File: src/rtl/fp_pkg.sv
// Shared binary32 constants, the unpacked-operand record and its unpack helper.
package fp_pkg;
  localparam int EXP_W  = 8;
  localparam int FRAC_W = 23;
  localparam int BIAS   = 127;

  localparam logic [31:0] QNAN    = 32'h7FC0_0000;
  localparam logic [31:0] POS_INF = 32'h7F80_0000;
  localparam logic [31:0] NEG_INF = 32'hFF80_0000;

  typedef struct packed {
    logic              sign;
    logic [EXP_W-1:0]  exp;
    logic [FRAC_W:0]   mant;
    logic              is_zero;
    logic              is_inf;
    logic              is_nan;
  } fp_unpacked_t;

  // Subnormals are flushed: exponent 0 always yields a signed zero.
  function automatic fp_unpacked_t fp_unpack(input logic [31:0] x);
    fp_unpacked_t u;
    u.sign    = x[31];
    u.exp     = x[30:23];
    u.mant    = (x[30:23] == 8'd0) ? 24'd0 : {1'b1, x[22:0]};
    u.is_zero = (x[30:23] == 8'd0);
    u.is_inf  = (x[30:23] == 8'hFF) && (x[22:0] == 23'd0);
    u.is_nan  = (x[30:23] == 8'hFF) && (x[22:0] != 23'd0);
    return u;
  endfunction
endpackage

File: src/rtl/fp_normalize.sv
// Leading-zero count and left shift bringing the leading one to bit 26.
module fp_normalize (
  input  logic [26:0] val,
  output logic [26:0] shifted,
  output logic [4:0]  lzc
);
  logic found;

  always_comb begin
    lzc   = '0;
    found = 1'b0;
    for (int i = 26; i >= 0; i--) begin
      if (!found) begin
        if (val[i]) found = 1'b1;
        else        lzc   = lzc + 5'd1;
      end
    end
  end

  assign shifted = val << lzc;
endmodule

File: src/rtl/floating_point_adder.sv
// Single-cycle binary32 adder: combinational datapath, registered result, RNE rounding, FTZ.
module floating_point_adder
  import fp_pkg::*;
(
  input  logic        clk,
  input  logic        rst_n,
  input  logic [31:0] a,
  input  logic [31:0] b,
  output logic [31:0] result
);
  fp_unpacked_t ua, ub;
  logic        swap, eff_sub, l_sign;
  logic [7:0]  l_exp, s_exp, diff;
  logic [23:0] l_mant, s_mant;
  logic [49:0] wide;
  logic [26:0] large_ext, small_ext, pre, norm;
  logic [27:0] raw;
  logic [4:0]  lzc;
  logic signed [9:0] exp_pre, exp_n, exp_r;
  logic        round_up;
  logic [24:0] mant_r;
  logic [22:0] frac_r;
  logic [31:0] sum_c;

  assign ua = fp_unpack(a);
  assign ub = fp_unpack(b);

  // Magnitude order on {exp, mant}; ties keep a as large, which is harmless.
  assign swap   = {ub.exp, ub.mant} > {ua.exp, ua.mant};
  assign l_sign = swap ? ub.sign : ua.sign;
  assign l_exp  = swap ? ub.exp  : ua.exp;
  assign l_mant = swap ? ub.mant : ua.mant;
  assign s_exp  = swap ? ua.exp  : ub.exp;
  assign s_mant = swap ? ua.mant : ub.mant;
  assign eff_sub = ua.sign ^ ub.sign;
  assign diff    = l_exp - s_exp;

  // 27-bit working format: {mant[23:0], guard, round, sticky}.
  assign wide      = {s_mant, 26'd0} >> diff;
  assign small_ext = (diff >= 8'd26) ? {26'd0, |s_mant} : {wide[49:24], |wide[23:0]};
  assign large_ext = {l_mant, 3'b000};
  assign raw       = eff_sub ? ({1'b0, large_ext} - {1'b0, small_ext})
                             : ({1'b0, large_ext} + {1'b0, small_ext});

  always_comb begin
    if (raw[27]) begin
      pre     = {raw[27:2], raw[1] | raw[0]};
      exp_pre = $signed({2'b00, l_exp}) + 10'sd1;
    end else begin
      pre     = raw[26:0];
      exp_pre = $signed({2'b00, l_exp});
    end
  end

  fp_normalize u_norm (.val(pre), .shifted(norm), .lzc(lzc));

  always_comb begin
    exp_n    = exp_pre - $signed({5'd0, lzc});
    round_up = norm[2] & (norm[1] | norm[0] | norm[3]);
    mant_r   = {1'b0, norm[26:3]} + {24'd0, round_up};
    if (mant_r[24]) begin
      exp_r  = exp_n + 10'sd1;
      frac_r = mant_r[23:1];
    end else begin
      exp_r  = exp_n;
      frac_r = mant_r[22:0];
    end
  end

  always_comb begin
    sum_c = '0;
    if (ua.is_nan || ub.is_nan || (ua.is_inf && ub.is_inf && eff_sub))
      sum_c = QNAN;
    else if (ua.is_inf)
      sum_c = ua.sign ? NEG_INF : POS_INF;
    else if (ub.is_inf)
      sum_c = ub.sign ? NEG_INF : POS_INF;
    else if (ua.is_zero && ub.is_zero)
      sum_c = {ua.sign & ub.sign, 31'd0};
    else if (ua.is_zero)
      sum_c = b;
    else if (ub.is_zero)
      sum_c = a;
    else if (pre == 27'd0)
      sum_c = 32'd0;
    else if (exp_r >= 10'sd255)
      sum_c = l_sign ? NEG_INF : POS_INF;
    else if (exp_r <= 10'sd0)
      sum_c = {l_sign, 31'd0};
    else
      sum_c = {l_sign, exp_r[7:0], frac_r};
  end

  always_ff @(posedge clk or negedge rst_n) begin
    if (!rst_n) result <= '0;
    else        result <= sum_c;
  end
endmodule

File: config.mk
export PLATFORM = ihp-sg13g2
export DESIGN_NAME = floating_point_adder
export DESIGN_NICKNAME = d
export VERILOG_FILES = /design/src/rtl/fp_pkg.sv /design/src/rtl/fp_normalize.sv /design/src/rtl/floating_point_adder.sv
export SDC_FILE = /design/constraint.sdc
export NUM_CORES = 1
export LEC_CHECK = 0
export BUFFER_PORTS_ARGS = -buffer_cell sg13g2_buf_2
export CORE_MARGIN = 22
export CORE_UTILIZATION = 35
export CTS_CLUSTER_SIZE = 6
export DETAILED_ROUTE_END_ITERATION = 10
export GPL_TIMING_DRIVEN = 0
export PLACE_DENSITY = 0.61
export SLEW_MARGIN = 20
export SYNTH_ARGS = -nofsm -noshare
export SYNTH_HDL_FRONTEND = slang
export SYNTH_SLANG_ARGS = --single-unit
File: constraint.sdc
create_clock -name clk -period 28.1 [get_ports clk]
set_input_delay 5.62 -clock clk [delete_from_list [all_inputs] [get_ports clk]]
set_output_delay 5.62 -clock clk [all_outputs]
set_load 0.02 [all_outputs]
; ---- After elaboration in Yosys (flattened, before gate mapping)
; Index checks and enable logic that the tools add are counted.
[totals]
ff_bits = 32
out_inout_bits = 32
[classes]
magnitude_cmp = 4
add_sub_neg = 33
n_eq_ne = 2
n_shift = 2
bitwise_logic = 6
reduce_logical = 18
mux = 129
[op_table]
columns = cell, count
row1 = $mux 32, 11
row2 = $mux 5, 52
row3 = $add 5x1->5 const B, 25
row4 = $mux 24, 4
row5 = $mux 27, 2
row6 = $mux 1, 53
row7 = $shr 50x8->50, 1
row8 = $reduce_or 24->1, 2
row9 = $logic_not 23->1, 2
row10 = $reduce_bool 23->1, 2
row11 = $gt 32x32->1, 1
row12 = $mux 31, 1
row13 = $add 27x27->28, 1
row14 = $mux 28, 1
row15 = $sub 27x27->28, 1
row16 = $logic_not 27->1, 1
row17 = $shl 27x5->27, 1
row18 = $add 24x1->25, 1
row19 = $mux 23, 1
row20 = $eq 8x8->1 const B, 2
row21 = $logic_not 8->1, 2
row22 = $mux 8, 2
row23 = $add 10x2->10 const B, 1
row24 = $ge 10x9->1 const B, 1
row25 = 13 further kinds, 23

; ---- Logic depth before layout (Yosys ltp)
[logic_depth]
word_depth = 107
depth_mapped = 68
mapped_depth_nobuf = 37

; ---- Hierarchy
; A second synthesis with hierarchy kept.
[hier_totals]
cells_unflattened = 2902
hier_area_um2 = 30836.1
[by_module_without_submodules]
columns = mod, cells_each, n_inst, area_each_um2
row1 = floating_point_adder, 2479, 1, 26364.1
row2 = fp_normalize, 423, 1, 4472.0

; ---- Worst setup path before layout
; OpenSTA, ideal clock, no wires.
[synth_timing]
kind = input port to flip-flop
startpoint = in a[25]
endpoint = reg result[13]
t_required_ps = 27978
t_arrival_ps = 12575
setup_slack_ps = 15403
n_path_buf = 26
cell_stages = 63
path_cell_list = buf_4 > or4_1 > buf_4 > o21ai_1 > buf_2 > nand2b_1 > nand4_1 > nor4_2 > buf_4 > o21ai_1 > buf_2 > a221oi_1 > buf_8 > buf_8 > buf_8 > a221oi_1 > mux2_1 > mux4_1 > (+27 left out) > buf_8 > nand4_1 > buf_4 > or3_1 > buf_4 > or3_1 > buf_4 > or4_1 > buf_2 > nor4_1 > nor4_2 > nor3_1 > a21oi_2 > buf_8 > nand3_1 > buf_8 > buf_16 > o21ai_1
[synth_via]
elab_chain_len = 106
word_cells_on_any_way = 179
classes_between = add/sub (33) / order compare (4) / eq/ne (1) / shift (2) / mux (124) / bitwise (4) / reduce/logical (11)
[synth_lines]
columns = item, line
row1 = start: declaration, floating_point_adder.sv:7  ; input logic [31:0] a,
row2 = $logic_not 8->1, "fp_pkg.sv:25, fp_pkg.sv:26"
row3 = $mux 24, fp_pkg.sv:25  ; u.mant = (x[30:23] == 8'd0) ? 24'd0 : {1'b1, x[22:0]};
row4 = $gt 32x32->1, floating_point_adder.sv:29  ; assign swap = {ub.exp, ub.mant} > {ua.exp, ua.mant};
row5 = "$mux 8, on equally long branches", "floating_point_adder.sv:31, floating_point_adder.sv:33"
row6 = $sub 8x8->8, floating_point_adder.sv:36  ; assign diff = l_exp - s_exp;
row7 = $shr 50x8->50, floating_point_adder.sv:39  ; assign wide = {s_mant, 26'd0} >> diff;
row8 = $reduce_or 24->1, floating_point_adder.sv:40  ; assign small_ext = (diff >= 8'd26) ? {26'd0, |s_mant} : {wide[49:24], |wide[23:0]};
row9 = $mux 27, floating_point_adder.sv:40
row10 = (+91 left out), --
row11 = $mux 32, floating_point_adder.sv:84  ; else if (pre == 27'd0)
row12 = $mux 32, floating_point_adder.sv:82  ; else if (ub.is_zero)
row13 = $mux 32, floating_point_adder.sv:80  ; else if (ua.is_zero)
row14 = $mux 32, floating_point_adder.sv:78  ; else if (ua.is_zero && ub.is_zero)
row15 = $mux 32, floating_point_adder.sv:76  ; else if (ub.is_inf)
row16 = $mux 32, floating_point_adder.sv:74  ; else if (ua.is_inf)
row17 = $mux 32 (*), floating_point_adder.sv:72  ; if (ua.is_nan || ub.is_nan || (ua.is_inf && ub.is_inf && eff_sub))
row18 = via sum_c[13], floating_point_adder.sv:23  ; logic [31:0] sum_c;
row19 = end signal: assignment, floating_point_adder.sv:96  ; else result <= sum_c;
row20 = end: declaration, floating_point_adder.sv:9  ; output logic [31:0] result
; The timed path passes the listed nets; every way through them passes the cells marked *.

; ---- Worst setup path in the final report
[layout_timing]
startpoint = in a[29]
endpoint = reg result[15]
; The elaborated chain is that of the path after synthesis.

==> results.py <==
metrics = {
    "setup_path": {
        "cp_slowest_cell": "a221oi_1",
        "critPathLaunchType": "input port",
        "cp_common_cell": "buf_1",
        "crit_required_ns": 28.13,
        "max_stage_delay_ns": 0.36,
        "end_kind": "register",
        "arrival_ns": 17.21,
        "critical_path_class": "input port to register",
        "critPathLaunch": "a[29]",
        "cp_max_fo": 8,
    },
    "cts": {
        "path_clk_slew_ns": 0.02,
        "cts_setup_buffers": 0,
        "postCtsHoldBufs": 0,
        "numCtsBuffers": 9,
        "clk_path_buf_depth": 2,
        "cts_tree": "done",
        "htreeDepth": 3,
        "cts.sinks": 32,
        "cts_resized": 0,
        "clockRootBuffer": "buf_16",
    },
    "logic_synthesis": {
        "synthTopCellsByCount": "nand2_1, o21ai_1, a21oi_1",
        "ys_types": 43,
        "synth_top_area_share_pct": 8.66,
        "synth_top_area_cell": "o21ai_1",
        "synth_most_common_cell": "nand2_1",
        "synth_area_leaders": "o21ai_1, nand2_1, a21oi_1",
        "synth_cells": 2894,
        "synth_area_um2": 31300,
        "yosysSeqAreaShare_pct": 5.00,
        "ys.flop_type": "dfrbpq_1",
        "synth.net_count": 2960,
        "synth_seq_cells": 32,
        "syn_area_per_cell_um2": 10.8,
        "ys_warn_count": 1,
    },
    "detailed_routing": {
        "wl_um": 115000,
        "drtIter0Drc": 2566,
        "viasPerCell": 7.56,
        "drc": 0,
        "antenna_left": 0,
        "firstDrtPassIters": 5,
        "wl_per_cell_um": 37.0,
        "dr_total_vias": 23500,
    },
    "timing": {
        "relSlewSlack_pct": 79.7,
        "worst_pin_slew_ns": 0.509,
        "fin_tns_setup_ns": 0,
        "setup_viol": 0,
        "fmax_mhz": 58.2,
        "drv_fanout": 0,
        "finalHoldViolations": 0,
        "period_needed_ns": 17.19,
        "slew_viol_final": 0,
        "timing.final.crit_share_pct": 61.2,
        "rsz0062_at_grt": "false",
        "hold_slack_ns": 5.75,
    },
    "global_route": {
        "grt_max_degree": 9,
        "first_global_vias": 21900,
        "gr-total-overflow": 0,
        "grt_pass1_wl_um": 165000,
        "grt_antenna_before_repair": 0,
        "track_usage_pct": 12.2,
    },
    "floorplanning": {
        "io_pins": 98,
        "start_util_pct": 35.5,
        "fp.dieW_um": 343,
        "fp.dieArea_um2": 118000,
        "core_um2": 88200,
        "fp-row-count": 78,
        "taps": 0,
        "chipHeight_um": 343,
    },
    "pwr": {
        "power_density_nw_per_um2": 21.3,
        "ir_drop_mv": 0.600,
        "leakage_uw": 3.54,
    },
    "status": {
        "status": "finished clean",
    },
    "placement": {
        "hpwlAfterDp_um": 97800,
        "portBuffers": 41,
        "routabilityCongestion": 0.605,
    },
    "cells_and_area": {
        "utilization_pct": 37.8,
        "top_register": "result",
        "fin_nets": 3179,
        "regArea_um2": 1570,
        "syn2layout_area_growth_pct": 6.36,
        "antenna_cells": 0,
        "fillCellCount": 6068,
        "multiInputGateArea_um2": 24500,
        "reg.largest.list": "result: 32 flops",
        "drive_above_1_share_pct": 11.6,
        "largest_register_ff_count": 32,
    },
    "min_path": {
        "worst_hold_startpoint": "b[31]",
        "worstHoldPathType": "input port to register",
    },
    "run": {
        "cap_viol_max_count": 0,
    },
}
-- stage by stage --
step	area (µm²)	cells	power, µW	setup WS [ns]
finish	33300	3111	710	10.91
global route	33300	3111	749	10.30
CTS	33300	3111	694	11.22
detailed placement	32900	3102	630	11.10
global placement	31700	2935	617	13.74
floorplan	31300	2894	470	15.40
-- cells in the final DEF (no fill, tap or decap), types with 4 or more instances in the layout --
master    instances
or3_1            34
xor2_1           24
nor3_1           92
inv_1            59
and3_2            4
buf_16           12
nor4_1           38
nor4_2           10
nand2_1         305
xnor2_1          61
nand3_1         118
buf_8            33
o21ai_1         299
a21o_1           89
a21o_2            4
nor2_2           14
mux4_1           28
nor2b_1          39
buf_4            97
nand2_2          13
mux2_1           92
nand2b_1         87
or4_1            18
nand3b_1         15
or2_1            42
nor3_2            8
and3_1           24
a21oi_2          12
nand4_1          62
and4_1           24
buf_1           398
dfrbpq_1         32
and2_1           88
a221oi_1        125
nor2_1          232
a22oi_1          84
buf_2           148
a21oi_1         242
-- area by class of cell --
class | instances | area share [%]
Buffer | 471 | 14.9
Inverter | 60 | 0.985
Sequential cell | 32 | 4.70
Timing Repair Buffer | 208 | 4.75
Clock buffer | 9 | 1.22
Multi-Input combinational cell | 2331 | 73.4
-- power breakdown --
part           internal [µW]  switching, µW
sequential              85.4           3.40
combinational            217            339
clock                   46.4           15.4
total                    349            358
-- routing by layer --
layer	global-route usage [%]	up-vias	routed length, µm
Metal5	0.287	-	1580
Metal4	1.74	116	14200
Metal3	20.2	1728	52400
Metal2	27.6	11000	46900
Metal1	-	10700	-
-- critical path, delay by kind of cell --
family	cells	cell delay (ns)
AND/OR/NAND/NOR	15	2.46
buffers and inverters	42	6.02
AO/OA/AOI/OAI	18	3.13
-- logic make-up after synthesis --
logic type	share of synthesized area [%]
buffers and inverters	16.9
flip-flops	5.00
AO/OA/AOI/OAI	28.7
XOR/XNOR	3.94
multiplexers	8.80
AND/OR/NAND/NOR	36.6
-- final timing paths --
kind,slack (ns),cells past startpoint,endpoint
max in group asynchronous,21.92,3,result[17]
max,10.91,75,result[15]
min,5.75,3,result[31]
min in group asynchronous,5.83,2,result[1]
Note: power is estimated with default switching activity, not from simulation.
